$ cat config.mk
export PLATFORM = asap7
export DESIGN_NAME = pipeline_scoreboard_flat
export DESIGN_NICKNAME = d
export VERILOG_FILES = /design/src/rtl/pipeline_scoreboard_if.sv /design/src/rtl/pipeline_scoreboard.sv /design/src/flat_wrapper.sv
export SDC_FILE = /design/constraint.sdc
export NUM_CORES = 1
export LEC_CHECK = 0
export BUFFER_PORTS_ARGS = -buffer_cell BUFx2_ASAP7_75t_R
export CAP_MARGIN = 5
export CORE_MARGIN = 1
export CORE_UTILIZATION = 54
export CORNER = WC
export DETAILED_ROUTE_END_ITERATION = 8
export PLACE_DENSITY = 0.9
export SYNTH_ARGS = -nofsm -noshare
export SYNTH_HDL_FRONTEND = slang
export SYNTH_SLANG_ARGS = --single-unit
$ cat constraint.sdc
# times in ps, capacitances in fF
create_clock -name i_clk -period 670 [get_ports i_clk]
set_input_delay 33.5 -clock i_clk [delete_from_list [all_inputs] [get_ports i_clk]]
set_output_delay 33.5 -clock i_clk [all_outputs]
set_load 3 [all_outputs]
$ cat src/rtl/pipeline_scoreboard_if.sv
// -----------------------------------------------------------------------------
// pipeline_scoreboard_if
// Bundles the decode-side request, the writeback notification, the flush
// strobe and the scoreboard's status outputs.
//   master : pipeline control (drives decode/writeback/flush, reads status)
//   slave  : the scoreboard itself
// Signals:
//   dec_*            instruction currently held in decode
//   wb_*             register being written back this cycle
//   flush            squash all in-flight tracking
//   stall / bubble   hold fetch+decode / insert NOP into decode/register latch
//   int_busy/fp_busy per-register pending-write bits
//   fp_unit_busy     fp execute unit occupied
//   stall_count      saturating count of stalled cycles
// -----------------------------------------------------------------------------
interface pipeline_scoreboard_if;
    logic        dec_valid;
    logic [4:0]  dec_read_addr_a;
    logic [4:0]  dec_read_addr_b;
    logic        dec_read_a_fp;
    logic        dec_read_b_fp;
    logic        dec_read_a_en;
    logic        dec_read_b_en;
    logic [4:0]  dec_write_addr;
    logic        dec_int_write_enable;
    logic        dec_fp_write_enable;
    logic [4:0]  wb_write_addr;
    logic        wb_int_write_enable;
    logic        wb_fp_write_enable;
    logic        flush;
    logic        stall;
    logic        bubble;
    logic [31:0] int_busy;
    logic [31:0] fp_busy;
    logic        fp_unit_busy;
    logic [15:0] stall_count;

    modport master (
        output dec_valid, dec_read_addr_a, dec_read_addr_b,
               dec_read_a_fp, dec_read_b_fp, dec_read_a_en, dec_read_b_en,
               dec_write_addr, dec_int_write_enable, dec_fp_write_enable,
               wb_write_addr, wb_int_write_enable, wb_fp_write_enable, flush,
        input  stall, bubble, int_busy, fp_busy, fp_unit_busy, stall_count
    );

    modport slave (
        input  dec_valid, dec_read_addr_a, dec_read_addr_b,
               dec_read_a_fp, dec_read_b_fp, dec_read_a_en, dec_read_b_en,
               dec_write_addr, dec_int_write_enable, dec_fp_write_enable,
               wb_write_addr, wb_int_write_enable, wb_fp_write_enable, flush,
        output stall, bubble, int_busy, fp_busy, fp_unit_busy, stall_count
    );
endinterface

$ cat src/rtl/pipeline_scoreboard.sv
// -----------------------------------------------------------------------------
// pipeline_scoreboard
// Tracks pending register writes for the int and fp register files and the
// occupancy of the multi-cycle fp execute unit, and stalls decode on RAW,
// WAW and fp-unit structural hazards.
// Ports:
//   i_clk    core clock, all state changes on the rising edge
//   i_rst_n  asynchronous active-low reset
//   io_sb    scoreboard interface (slave side), see pipeline_scoreboard_if
// Parameter:
//   FP_LAT   cycles the fp unit stays occupied per fp-writing instruction,
//            legal 1..15 (fits the 4-bit occupancy counter)
// -----------------------------------------------------------------------------
module pipeline_scoreboard #(
    parameter int unsigned FP_LAT = 3
) (
    input logic                  i_clk,
    input logic                  i_rst_n,
    pipeline_scoreboard_if.slave io_sb
);

    localparam logic [3:0] FP_LAT_CNT = 4'(FP_LAT);

    logic [31:0] r_int_busy;
    logic [31:0] r_fp_busy;
    logic [3:0]  r_fp_cnt;
    logic [15:0] r_stall_count;

    logic [31:0] w_int_wb_clr;
    logic [31:0] w_fp_wb_clr;
    logic [31:0] w_dest_onehot;
    logic [31:0] w_int_eff;
    logic [31:0] w_fp_eff;
    logic [31:0] w_int_set;
    logic [31:0] w_fp_set;
    logic        w_raw_a;
    logic        w_raw_b;
    logic        w_waw;
    logic        w_struct;
    logic        w_stall;
    logic        w_issue;

    // Per-register decode of the writeback and destination addresses.
    genvar gi;
    generate
        for (gi = 0; gi < 32; gi++) begin : g_reg
            assign w_int_wb_clr[gi]  = io_sb.wb_int_write_enable &&
                                       (io_sb.wb_write_addr == 5'(gi));
            assign w_fp_wb_clr[gi]   = io_sb.wb_fp_write_enable &&
                                       (io_sb.wb_write_addr == 5'(gi));
            assign w_dest_onehot[gi] = (io_sb.dec_write_addr == 5'(gi));
        end
    endgenerate

    // A writeback landing this cycle already satisfies a dependent, so the
    // hazard check looks through it instead of waiting an extra cycle.
    assign w_int_eff = r_int_busy & ~w_int_wb_clr;
    assign w_fp_eff  = r_fp_busy  & ~w_fp_wb_clr;

    // x0 is hardwired zero and can never be pending.
    assign w_raw_a = io_sb.dec_read_a_en &&
                     (io_sb.dec_read_a_fp ? w_fp_eff[io_sb.dec_read_addr_a]
                                          : ((io_sb.dec_read_addr_a != 5'd0) &&
                                             w_int_eff[io_sb.dec_read_addr_a]));
    assign w_raw_b = io_sb.dec_read_b_en &&
                     (io_sb.dec_read_b_fp ? w_fp_eff[io_sb.dec_read_addr_b]
                                          : ((io_sb.dec_read_addr_b != 5'd0) &&
                                             w_int_eff[io_sb.dec_read_addr_b]));

    assign w_waw = (io_sb.dec_int_write_enable && (io_sb.dec_write_addr != 5'd0) &&
                    w_int_eff[io_sb.dec_write_addr]) ||
                   (io_sb.dec_fp_write_enable && w_fp_eff[io_sb.dec_write_addr]);

    assign w_struct = io_sb.dec_fp_write_enable && (r_fp_cnt != 4'd0);

    // Gated by reset so the outputs are quiet while reset is held, even if
    // the upstream logic is asserting flush.
    assign w_stall = i_rst_n && io_sb.dec_valid && (w_raw_a || w_raw_b || w_waw || w_struct) &&
                     !io_sb.flush;
    assign w_issue = io_sb.dec_valid && !w_stall && !io_sb.flush;

    assign w_int_set = (w_issue && io_sb.dec_int_write_enable && (io_sb.dec_write_addr != 5'd0))
                       ? w_dest_onehot : 32'd0;
    assign w_fp_set  = (w_issue && io_sb.dec_fp_write_enable) ? w_dest_onehot : 32'd0;

    always_ff @(posedge i_clk or negedge i_rst_n) begin
        if (!i_rst_n) begin
            r_int_busy    <= 32'd0;
            r_fp_busy     <= 32'd0;
            r_fp_cnt      <= 4'd0;
            r_stall_count <= 16'd0;
        end else begin
            if (io_sb.flush) begin
                r_int_busy <= 32'd0;
                r_fp_busy  <= 32'd0;
                r_fp_cnt   <= 4'd0;
            end else begin
                // New issue to the same register wins over its writeback.
                r_int_busy <= ((r_int_busy & ~w_int_wb_clr) | w_int_set) & ~32'd1;
                r_fp_busy  <= (r_fp_busy & ~w_fp_wb_clr) | w_fp_set;
                if (w_issue && io_sb.dec_fp_write_enable) begin
                    r_fp_cnt <= FP_LAT_CNT;
                end else if (r_fp_cnt != 4'd0) begin
                    r_fp_cnt <= r_fp_cnt - 4'd1;
                end
            end
            if (w_stall && (r_stall_count != 16'hFFFF)) begin
                r_stall_count <= r_stall_count + 16'd1;
            end
        end
    end

    assign io_sb.stall        = w_stall;
    assign io_sb.bubble       = i_rst_n && (w_stall || io_sb.flush);
    assign io_sb.int_busy     = r_int_busy;
    assign io_sb.fp_busy      = r_fp_busy;
    assign io_sb.fp_unit_busy = (r_fp_cnt != 4'd0);
    assign io_sb.stall_count  = r_stall_count;

endmodule

$ cat src/flat_wrapper.sv
// flat-port wrapper written by rule: the top's interface ports become plain ports
module pipeline_scoreboard_flat 
#(
    parameter int unsigned FP_LAT = 3
)
  (i_clk, i_rst_n, io_sb_dec_valid, io_sb_dec_read_addr_a, io_sb_dec_read_addr_b, io_sb_dec_read_a_fp, io_sb_dec_read_b_fp, io_sb_dec_read_a_en, io_sb_dec_read_b_en, io_sb_dec_write_addr, io_sb_dec_int_write_enable, io_sb_dec_fp_write_enable, io_sb_wb_write_addr, io_sb_wb_int_write_enable, io_sb_wb_fp_write_enable, io_sb_flush, io_sb_stall, io_sb_bubble, io_sb_int_busy, io_sb_fp_busy, io_sb_fp_unit_busy, io_sb_stall_count);
  pipeline_scoreboard_if io_sb_i ();
  input logic i_clk;
  input logic i_rst_n;
  input wire logic [$bits(io_sb_i.dec_valid)-1:0] io_sb_dec_valid;
  input wire logic [$bits(io_sb_i.dec_read_addr_a)-1:0] io_sb_dec_read_addr_a;
  input wire logic [$bits(io_sb_i.dec_read_addr_b)-1:0] io_sb_dec_read_addr_b;
  input wire logic [$bits(io_sb_i.dec_read_a_fp)-1:0] io_sb_dec_read_a_fp;
  input wire logic [$bits(io_sb_i.dec_read_b_fp)-1:0] io_sb_dec_read_b_fp;
  input wire logic [$bits(io_sb_i.dec_read_a_en)-1:0] io_sb_dec_read_a_en;
  input wire logic [$bits(io_sb_i.dec_read_b_en)-1:0] io_sb_dec_read_b_en;
  input wire logic [$bits(io_sb_i.dec_write_addr)-1:0] io_sb_dec_write_addr;
  input wire logic [$bits(io_sb_i.dec_int_write_enable)-1:0] io_sb_dec_int_write_enable;
  input wire logic [$bits(io_sb_i.dec_fp_write_enable)-1:0] io_sb_dec_fp_write_enable;
  input wire logic [$bits(io_sb_i.wb_write_addr)-1:0] io_sb_wb_write_addr;
  input wire logic [$bits(io_sb_i.wb_int_write_enable)-1:0] io_sb_wb_int_write_enable;
  input wire logic [$bits(io_sb_i.wb_fp_write_enable)-1:0] io_sb_wb_fp_write_enable;
  input wire logic [$bits(io_sb_i.flush)-1:0] io_sb_flush;
  output wire logic [$bits(io_sb_i.stall)-1:0] io_sb_stall;
  output wire logic [$bits(io_sb_i.bubble)-1:0] io_sb_bubble;
  output wire logic [$bits(io_sb_i.int_busy)-1:0] io_sb_int_busy;
  output wire logic [$bits(io_sb_i.fp_busy)-1:0] io_sb_fp_busy;
  output wire logic [$bits(io_sb_i.fp_unit_busy)-1:0] io_sb_fp_unit_busy;
  output wire logic [$bits(io_sb_i.stall_count)-1:0] io_sb_stall_count;
  assign io_sb_i.dec_valid = io_sb_dec_valid;
  assign io_sb_i.dec_read_addr_a = io_sb_dec_read_addr_a;
  assign io_sb_i.dec_read_addr_b = io_sb_dec_read_addr_b;
  assign io_sb_i.dec_read_a_fp = io_sb_dec_read_a_fp;
  assign io_sb_i.dec_read_b_fp = io_sb_dec_read_b_fp;
  assign io_sb_i.dec_read_a_en = io_sb_dec_read_a_en;
  assign io_sb_i.dec_read_b_en = io_sb_dec_read_b_en;
  assign io_sb_i.dec_write_addr = io_sb_dec_write_addr;
  assign io_sb_i.dec_int_write_enable = io_sb_dec_int_write_enable;
  assign io_sb_i.dec_fp_write_enable = io_sb_dec_fp_write_enable;
  assign io_sb_i.wb_write_addr = io_sb_wb_write_addr;
  assign io_sb_i.wb_int_write_enable = io_sb_wb_int_write_enable;
  assign io_sb_i.wb_fp_write_enable = io_sb_wb_fp_write_enable;
  assign io_sb_i.flush = io_sb_flush;
  assign io_sb_stall = io_sb_i.stall;
  assign io_sb_bubble = io_sb_i.bubble;
  assign io_sb_int_busy = io_sb_i.int_busy;
  assign io_sb_fp_busy = io_sb_i.fp_busy;
  assign io_sb_fp_unit_busy = io_sb_i.fp_unit_busy;
  assign io_sb_stall_count = io_sb_i.stall_count;
  pipeline_scoreboard #(.FP_LAT(FP_LAT)) u_core (.i_clk(i_clk), .i_rst_n(i_rst_n), .io_sb(io_sb_i));
endmodule
==> results of run 1 <==
registers in the layout (all words and copies together), names as in the netlist:
register,flops
u_core.io_sb.fp_busy,32
u_core.io_sb.int_busy,31
u_core.io_sb.stall_count,16
u_core.r_fp_cnt,4
routing by layer:
| layer | up-vias | global-route usage [%] |
|---|---|---|
| M1 | 3809 | - |
| M2 | 5662 | 35.06 |
| M3 | 1544 | 31.87 |
| M4 | 335 | 6.845 |
| M5 | 21 | 6.797 |
| M6 | 2 | 0 |
| M7 | - | 0.1300 |
synth_stat cells, types with 6 or more instances:
| cell | number | area, µm² |
|---|---|---|
| NOR2x1 | 38 | 3.324 |
| BUFx3 | 10 | 0.8748 |
| OR2x2 | 34 | 2.974 |
| OR3x1 | 49 | 4.287 |
| AND4x1 | 33 | 3.368 |
| AO32x1 | 16 | 1.866 |
| OAI22x1 | 58 | 8.456 |
| BUFx2 | 55 | 4.010 |
| AOI22x1 | 6 | 0.8748 |
| OR4x1 | 34 | 3.470 |
| AO31x2 | 10 | 2.333 |
| OR5x1 | 23 | 2.683 |
| DFFASRHQNx1 | 83 | 31.46 |
| OA33x2 | 6 | 0.8748 |
| OA21x2 | 15 | 1.531 |
| AND3x1 | 26 | 2.274 |
| OA211x2 | 21 | 2.449 |
| OAI21x1 | 21 | 2.449 |
| AO21x1 | 43 | 3.762 |
| NAND3x1 | 7 | 1.123 |
| XNOR2x2 | 13 | 2.085 |
| INVx1 | 118 | 5.161 |
| AOI21x1 | 14 | 1.633 |
| AND5x1 | 21 | 2.449 |
| NAND2x1 | 47 | 4.112 |
| AND2x2 | 27 | 2.362 |
| AO221x1 | 8 | 1.166 |
final timing paths:
check / start / to / slack, ps / cells after the start
min reg2reg: u_core.io_sb.fp_busy[18]$_DFF_PN0_ / u_core.io_sb.fp_busy[18]$_DFF_PN0_ / 102 / 2
max: u_core.io_sb.fp_busy[12]$_DFF_PN0_ / io_sb_bubble / -4 / 11
min: io_sb_flush / u_core.io_sb.fp_busy[1]$_DFF_PN0_ / 0.4 / 2
max in group asynchronous: i_rst_n / u_core.io_sb.fp_busy[1]$_DFF_PN0_ / 552 / 4
max reg2reg: u_core.io_sb.fp_busy[6]$_DFF_PN0_ / u_core.io_sb.int_busy[12]$_DFF_PN0_ / 3 / 11
min in group asynchronous: i_rst_n / u_core.io_sb.fp_busy[7]$_DFF_PN0_ / 18 / 4
per-stage QoR:
stage,hold slack (ps),area [µm²]
4_1_cts,1.558,136.9
3_5_place_dp,77.93,133.8
6_report,0.4217,137.7
5_1_grt,1.316,137.7
3_3_place_gp,77.45,133.8
2_1_floorplan,5.252,113.4
cells by family (layout without fill, tap and decap cells):
logic type	after synthesis	in the layout	synth area share, %
other	2	84	0.07966
AO/OA/AOI/OAI	236	236	28.04
flip-flops	83	83	28.65
AND/OR/NAND/NOR	347	347	30.64
buffers and inverters	195	459	10.54
XOR/XNOR	14	14	2.045
layout make-up:
cell class	count	area, µm²
Clock inverter	4	0.3791
Timing Repair Buffer	322	25.53
Tap cell	104	3.033
Clock buffer	12	1.473
Tie cell	84	3.674
Inverter	121	5.409
Fill cell	906	61.73
Multi-Input combinational cell	597	66.70
Sequential cell	83	31.46
power by group through the flow:
| stage | Sequential (mW) | Combinational [mW] | Clock (mW) |
|---|---|---|---|
| final | 0.0972 | 0.120 | 0.0783 |
| after global routing | 0.0976 | 0.123 | 0.0809 |
| after CTS | 0.0971 | 0.115 | 0.0775 |
| after detailed placement | 0.0991 | 0.113 | 0 |
| after global placement | 0.0990 | 0.112 | 0 |
| after floorplan | 0.0987 | 0.0787 | 0 |
timing repair:
action | in CTS | in global routing
setup buffers | 8 | 10
endpoints found under the hold margin | 41 | 0
cloned | 1 | 0
pin swaps | 1 | 8
setup endpoints to repair | 2 | 17
hold buffers | 5 | 0
critical path, delay by kind of cell (launching register included):
| family | cells | cell delay, ps |
|---|---|---|
| buf+inv | 3 | 108 |
| compound gates | 5 | 190 |
| flops | 1 | 116 |
| simple gates | 3 | 122 |
==> reports/metrics.cfg, run 1 <==
[floorplanning]
core_area_um2=199.4
fp.dieH_um=16.26
fp.dieW_um=16.26
initial_utilization_pct=55.07
io_pins=115
fp.dieArea_um2=264.4
num_rows=52

[pwr]
p_clk_share_pct=26.5
finalPower_mw=0.2953
power_frac_comb_pct=40.6
p_seq_share_pct=32.9
power.density_mw_per_mm2=2145
p_switching_mw=0.1220
p_leak_nw=1655
p_int_mw=0.1717
vdd_drop_max_uv=1265
switching_share_pct=41.31

[setup_path]
slowest_stage=DFFASRHQNx1
arrival_ps=641
cp-start-kind=flop
crit_fanout=7
endpoint_kind=output pin
max_stage_delay_ps=116
critical_path_class=flop to output pin
crit_chain=BUFx3 > NOR2x1 > AO32x1 > OAI22x1 > OR5x1 > AND3x1 > OAI22x1 > OA31x2 > BUFx6f > AO21x1 > BUFx3
required_ps=637

[finish]
post-route-util_pct=69.04
mostFrequentLayoutCell=BUFx2
drive_gt1_share_pct=39.90
n_antenna_cell=0
nets=1250
instances_no_fill=1327
most-common-layout-cells=BUFx2 (273), INVx1 (114), DFFASRHQNx1 (83), TIEHIx1 (83), OAI22x1 (58)
area_growth_pct=25.36

[yosys]
synth_async_sr_flop_share_pct=100.0
ys_ff_latch=83
ys_seq_area_share_pct=28.65
yosys_warnings=1
synth_ff_type=DFFASRHQNx1
synth.distinct_cells=48
avgSynthCellArea_um2=0.1252
netlist_instances=877
synthesis.area_um2=109.8

[outcome]
violations=setup timing
status=complete, but fails checks

[clock_tree]
max-clock-path-buffers=2
cts-root-buf=BUFx4
tritoncts=built
clk_transition_reported_paths_ps=43
cts_made_buffers=9
clock_latency_ps=101
clkSinkCount=83
cts_max_level=3

[placed_design]
place_congestion=0.7451
port_buffers=113
dp_slack_ps=-34.09
placed_cells=1287
hpwl_um=2855

[worst_hold_path]
hold_class=input port to flop

[timing]
setup-violations-final=1
fin_ws_ps=-4.422
rsz0062_at_grt=yes
worstMarginPinSlew_ps=219.3
period_share_pct=100.7
hold_viol_final=0
finalSetupTns_ps=-4.422
fmax_ghz=1.483
min_period_ps=674.4
max_slew_margin_pct=31.46
skew_ps=7.869
drv_slew=0

[route]
vias_per_cell=8.570
wl_m2_um=924
postRouteAntennaNets=0
vias=11373
wl_m4_um=792
drc=0
routed_wl_um=3690
firstDrtPassIters=4
wl_m3_um=1708
wire_per_inst_um=2.781
routed.top_layer=M7
first_iter_violations=518

[global_route]
grt_max_degree=44
overflow=0
grt_first_pass_wirelength_um=5386
track_usage_pct=16.41
grt_pass1_vias=10016

[run]
maxCapViolations=0

No activity file was read; power rests on OpenSTA's default activity.
==> inputs of run 2 (changes only) <==
--- a/config.mk
+++ b/config.mk
@@ -11,6 +11,7 @@
 export CORE_UTILIZATION = 54
 export CORNER = WC
 export DETAILED_ROUTE_END_ITERATION = 8
+export HOLD_SLACK_MARGIN = 12.0
 export PLACE_DENSITY = 0.9
 export SYNTH_ARGS = -nofsm -noshare
 export SYNTH_HDL_FRONTEND = slang
==> reports/metrics.cfg, run 2 (same netlist as run 1, synthesis figures left out) <==
[placed_design]
hpwl_um=2855
place_congestion=0.7451
dp_slack_ps=-34.09
port_buffers=113
placed_cell_area_um2=133.8

[floorplanning]
num_rows=52
core_area_um2=199.4
io_pins=115
fp.dieArea_um2=264.4
fp.dieH_um=16.26
initial_utilization_pct=55.07
fp.dieW_um=16.26

[clock_tree]
clk_transition_reported_paths_ps=43
max-clock-path-buffers=2
cts_made_buffers=9
clkSinkCount=83
cts-root-buf=BUFx4
tritoncts=built
cts_max_level=3
clock_latency_ps=100

[timing]
fin_ws_ps=-5.061
drv_slew=0
setup-violations-final=1
fmax_ghz=1.481
worstMarginPinSlew_ps=221.4
holdWs_ps=17.79
hold_viol_final=0
skew_ps=7.790
max_slew_margin_pct=30.80
rsz0062_at_grt=yes
period_share_pct=100.8
min_period_ps=675.1

[route]
wl_m2_um=927
wl_m4_um=786
vias_per_cell=8.424
vias=11204
firstDrtPassIters=4
postRouteAntennaNets=0
drc=0
wl_m3_um=1702
routed_wl_um=3699
first_iter_violations=522
wire_per_inst_um=2.781

[setup_path]
r2r_slack_ps=7
endpoint_kind=output pin
required_ps=637
arrival_ps=642
crit_fanout=7
critical_path_class=flop to output pin
cp-start-kind=flop
r2r_cells=11

[finish]
largest_register_ffs=32
area_growth_pct=25.56
n_antenna_cell=0
most-common-layout-cells=BUFx2 (276), INVx1 (114), DFFASRHQNx1 (83), TIEHIx1 (83), OAI22x1 (58)
nets=1253
fin_area_um2=137.9
mostFrequentLayoutCell=BUFx2
drive_gt1_share_pct=40.05

[global_route]
track_usage_pct=16.44
overflow=0
grt_pass1_vias=10037
grt_max_degree=44
grt_first_pass_wirelength_um=5397

[outcome]
status=complete, but fails checks
violations=setup timing

[pwr]
p_leak_nw=1658
power.density_mw_per_mm2=2149
finalPower_mw=0.2963
vdd_drop_max_uv=1239

[worst_hold_path]
hold_class=input port to async pin

[run]
maxCapViolations=0

==> run 2: final timing paths <==
kind                                                  endpoint                               start
max                                               io_sb_bubble  u_core.io_sb.fp_busy[12]$_DFF_PN0_
min                          u_core.io_sb.fp_busy[7]$_DFF_PN0_                             i_rst_n
max reg2reg                u_core.io_sb.int_busy[12]$_DFF_PN0_   u_core.io_sb.fp_busy[6]$_DFF_PN0_
min reg2reg                 u_core.io_sb.fp_busy[18]$_DFF_PN0_  u_core.io_sb.fp_busy[18]$_DFF_PN0_
max in group asynchronous    u_core.io_sb.fp_busy[1]$_DFF_PN0_                             i_rst_n
min in group i_clk           u_core.io_sb.fp_busy[7]$_DFF_PN0_           io_sb_dec_fp_write_enable
==> run 2: final cells by class <==
| class | count | area (µm²) |
|---|---|---|
| tie cells | 84 | 3.674 |
| clock inverters | 4 | 0.3791 |
| repair buffers | 325 | 25.75 |
| well taps | 104 | 3.033 |
| fillers | 915 | 61.51 |
| clock buffers | 12 | 1.473 |
| multi-input cells | 597 | 66.70 |
| inverters | 121 | 5.409 |
| flip-flops and latches | 83 | 31.46 |
==> run 2: where the power goes <==
group	total, mW	leakage (nW)	internal [mW]	switching (mW)
sequential	0.0972	164	0.0871	0.00994
clock	0.0785	32.1	0.0344	0.0440
combinational	0.121	1460	0.0503	0.0689
total	0.296	1660	0.172	0.123
==> run 2: through the flow <==
stage / utilization, % / cells / TNS, ps
2_1_floorplan: - / 959 / 0
3_3_place_gp: 67.12 / 1287 / -1013
3_5_place_dp: 67.12 / 1287 / -1347
4_1_cts: 68.75 / 1320 / 0
5_1_grt: 69.15 / 1330 / -15.07
6_report: 69.15 / 1330 / -5.061
==> run 2: timing repair <==
item                                    4_1_cts  5_1_grt
endpoints found under the hold margin        58        0
pin swaps                                     1        8
gates cloned                                  1        0
setup buffers                                 8       10
endpoints found under the setup margin        2       17
hold buffers                                  8        0
==> run 2: per-layer routing <==
layer  vias to the layer above  share of wire, %  track usage, %
M7                           -              0.19          0.1300
M6                           5              0.49               0
M5                          14               6.9           6.720
M4                         322                21           6.860
M3                        1479                46           32.03
M2                        5569                25           35.08
M1                        3815                 -               -
==> run 2: critical path, stage by stage, from the launching register on <==
cell	delay, ps
DFFASRHQNx1	116
BUFx3	43
NOR2x1	13
AO32x1	47
OAI22x1	25
OR5x1	76
AND3x1	32
OAI22x1	36
OA31x2	58
BUFx6f	32
AO21x1	26
BUFx3	32
==> inputs of run 3 (changes only) <==
--- a/config.mk
+++ b/config.mk
@@ -12,7 +12,7 @@
 export CORNER = WC
 export DETAILED_ROUTE_END_ITERATION = 8
 export HOLD_SLACK_MARGIN = 12.0
-export PLACE_DENSITY = 0.9
+export PLACE_DENSITY = 0.77
 export SYNTH_ARGS = -nofsm -noshare
 export SYNTH_HDL_FRONTEND = slang
 export SYNTH_SLANG_ARGS = --single-unit
==> reports/metrics.cfg, run 3 (same netlist as run 1, synthesis figures left out) <==
[route]
postRouteAntennaNets=0
firstDrtPassIters=4
first_iter_violations=395
vias_per_cell=8.269
vias=10965
routed_wl_um=3698
drc=0
wire_per_inst_um=2.789

[finish]
n_antenna_cell=0
nets=1249
post-route-util_pct=69.20
most-common-layout-cells=BUFx2 (273), INVx1 (117), DFFASRHQNx1 (83), TIEHIx1 (83), OAI22x1 (58)
drive_gt1_share_pct=39.53
largest_register_ffs=32
area_growth_pct=25.65
mostFrequentLayoutCell=BUFx2

[clock_tree]
tritoncts=built
clkSinkCount=83
max-clock-path-buffers=2
cts_made_buffers=9
clock_latency_ps=102
cts-root-buf=BUFx4
clk_transition_reported_paths_ps=46
cts_max_level=3

[timing]
drv_slew=0
worstMarginPinSlew_ps=242.3
hold_viol_final=0
finalSetupTns_ps=0
setup-violations-final=0
fin_ws_ps=1.870
min_period_ps=668.1
fmax_ghz=1.497
rsz0062_at_grt=yes
max_slew_margin_pct=24.29
skew_ps=8.034
holdWs_ps=14.86
period_share_pct=99.72

[placed_design]
port_buffers=113
hpwl_um=2916
dp_slack_ps=-40.88
place_congestion=0.7619

[outcome]
status=finished clean

[setup_path]
max_stage_delay_ps=100
slowest_stage=DFFASRHQNx1
critical_path_class=flop to flop
cp-start-kind=flop
critPathBufInv=3
required_ps=736
arrival_ps=734
endpoint_kind=flop
crit_chain=INVx2 > AND2x2 > AO32x1 > OAI22x1 > NOR3x1 > OR4x1 > AO32x1 > OA31x2 > BUFx2 > OR5x1 > BUFx6f > OAI22x1
crit_fanout=15
cp_top_family=compound AO/OA/AOI/OAI gates

[pwr]
vdd_drop_max_uv=1375
p_int_mw=0.1610
p_seq_share_pct=33.6
p_leak_nw=1644
switching_share_pct=43.50
p_clk_share_pct=25.4
power.density_mw_per_mm2=2087
finalPower_mw=0.2880
power_frac_comb_pct=41.0
p_switching_mw=0.1253

[floorplanning]
core_area_um2=199.4
num_rows=52
io_pins=115
fp.dieH_um=16.26
initial_utilization_pct=55.07
fp.dieW_um=16.26
fp.dieArea_um2=264.4

[run]
maxCapViolations=0

[global_route]
grt_pass1_vias=9409
track_usage_pct=16.56
grt_max_degree=77
overflow=0
grt_first_pass_wirelength_um=5370

[worst_hold_path]
hold_class=input port to async pin

## run 3: final cells by class
type                            count  area (µm²)
Clock buffer                        9      0.9185
Clock inverter                      7       1.166
Fill cell                        1133       61.41
Inverter                          121       5.365
Multi-Input combinational cell    597       66.69
Sequential cell                    83       31.46
Tap cell                          104       3.033
Tie cell                           84       3.674
Timing Repair Buffer              321       25.68
## run 3: worst min-delay path: stages
cell and delay (ps):
BUFx2 19, BUFx2 22, BUFx4 38, BUFx6f 54
## run 3: power groups by stage
stage          clock network (mW)  registers, mW  logic, mW
2_1_floorplan                   0         0.0987     0.0787
3_3_place_gp                    0         0.0989      0.114
3_5_place_dp                    0         0.0991      0.115
4_1_cts                    0.0731         0.0966      0.116
5_1_grt                    0.0767         0.0974      0.122
6_report                   0.0732         0.0967      0.118
## run 3: worst paths after layout
check / startpoint / to / slack, ps / cells after the start
worst max-delay path: u_core.io_sb.fp_busy[21]$_DFF_PN0_ / u_core.io_sb.int_busy[14]$_DFF_PN0_ / 2 / 12
worst min-delay path: i_rst_n / u_core.io_sb.int_busy[25]$_DFF_PN0_ / 15 / 4
worst max register to register: u_core.io_sb.fp_busy[21]$_DFF_PN0_ / u_core.io_sb.int_busy[14]$_DFF_PN0_ / 2 / 12
worst min register to register: u_core.io_sb.fp_busy[18]$_DFF_PN0_ / u_core.io_sb.fp_busy[18]$_DFF_PN0_ / 101 / 2
max in group asynchronous: i_rst_n / u_core.io_sb.int_busy[27]$_DFF_PN0_ / 554 / 4
min in group i_clk: io_sb_dec_write_addr[4] / u_core.io_sb.fp_busy[4]$_DFF_PN0_ / 22 / 4
## run 3: per-layer routing
metal / wire length, µm / part of all wire (%) / GRT usage (%)
M3: 1674 / 45 / 31.31
M4: 702 / 19 / 7.738
M2: 1094 / 30 / 36.23
M7: 0 / 0 / 0
M5: 221 / 6.0 / 6.288
M6: 6 / 0.16 / 0
## run 3: per-stage QoR
stage	instances	area, µm²
6_report	1326	138.0
5_1_grt	1326	138.0
4_1_cts	1325	137.9
3_5_place_dp	1293	134.5
3_3_place_gp	1293	134.5
2_1_floorplan	959	113.4
## run 3: timing repair
action / 4_1_cts / 5_1_grt
hold endpoints to repair: 43 / 1
hold buffers: 8 / 1
pin swaps: 2 / 3
setup buffers: 8 / 0
setup endpoints to repair: 2 / 7
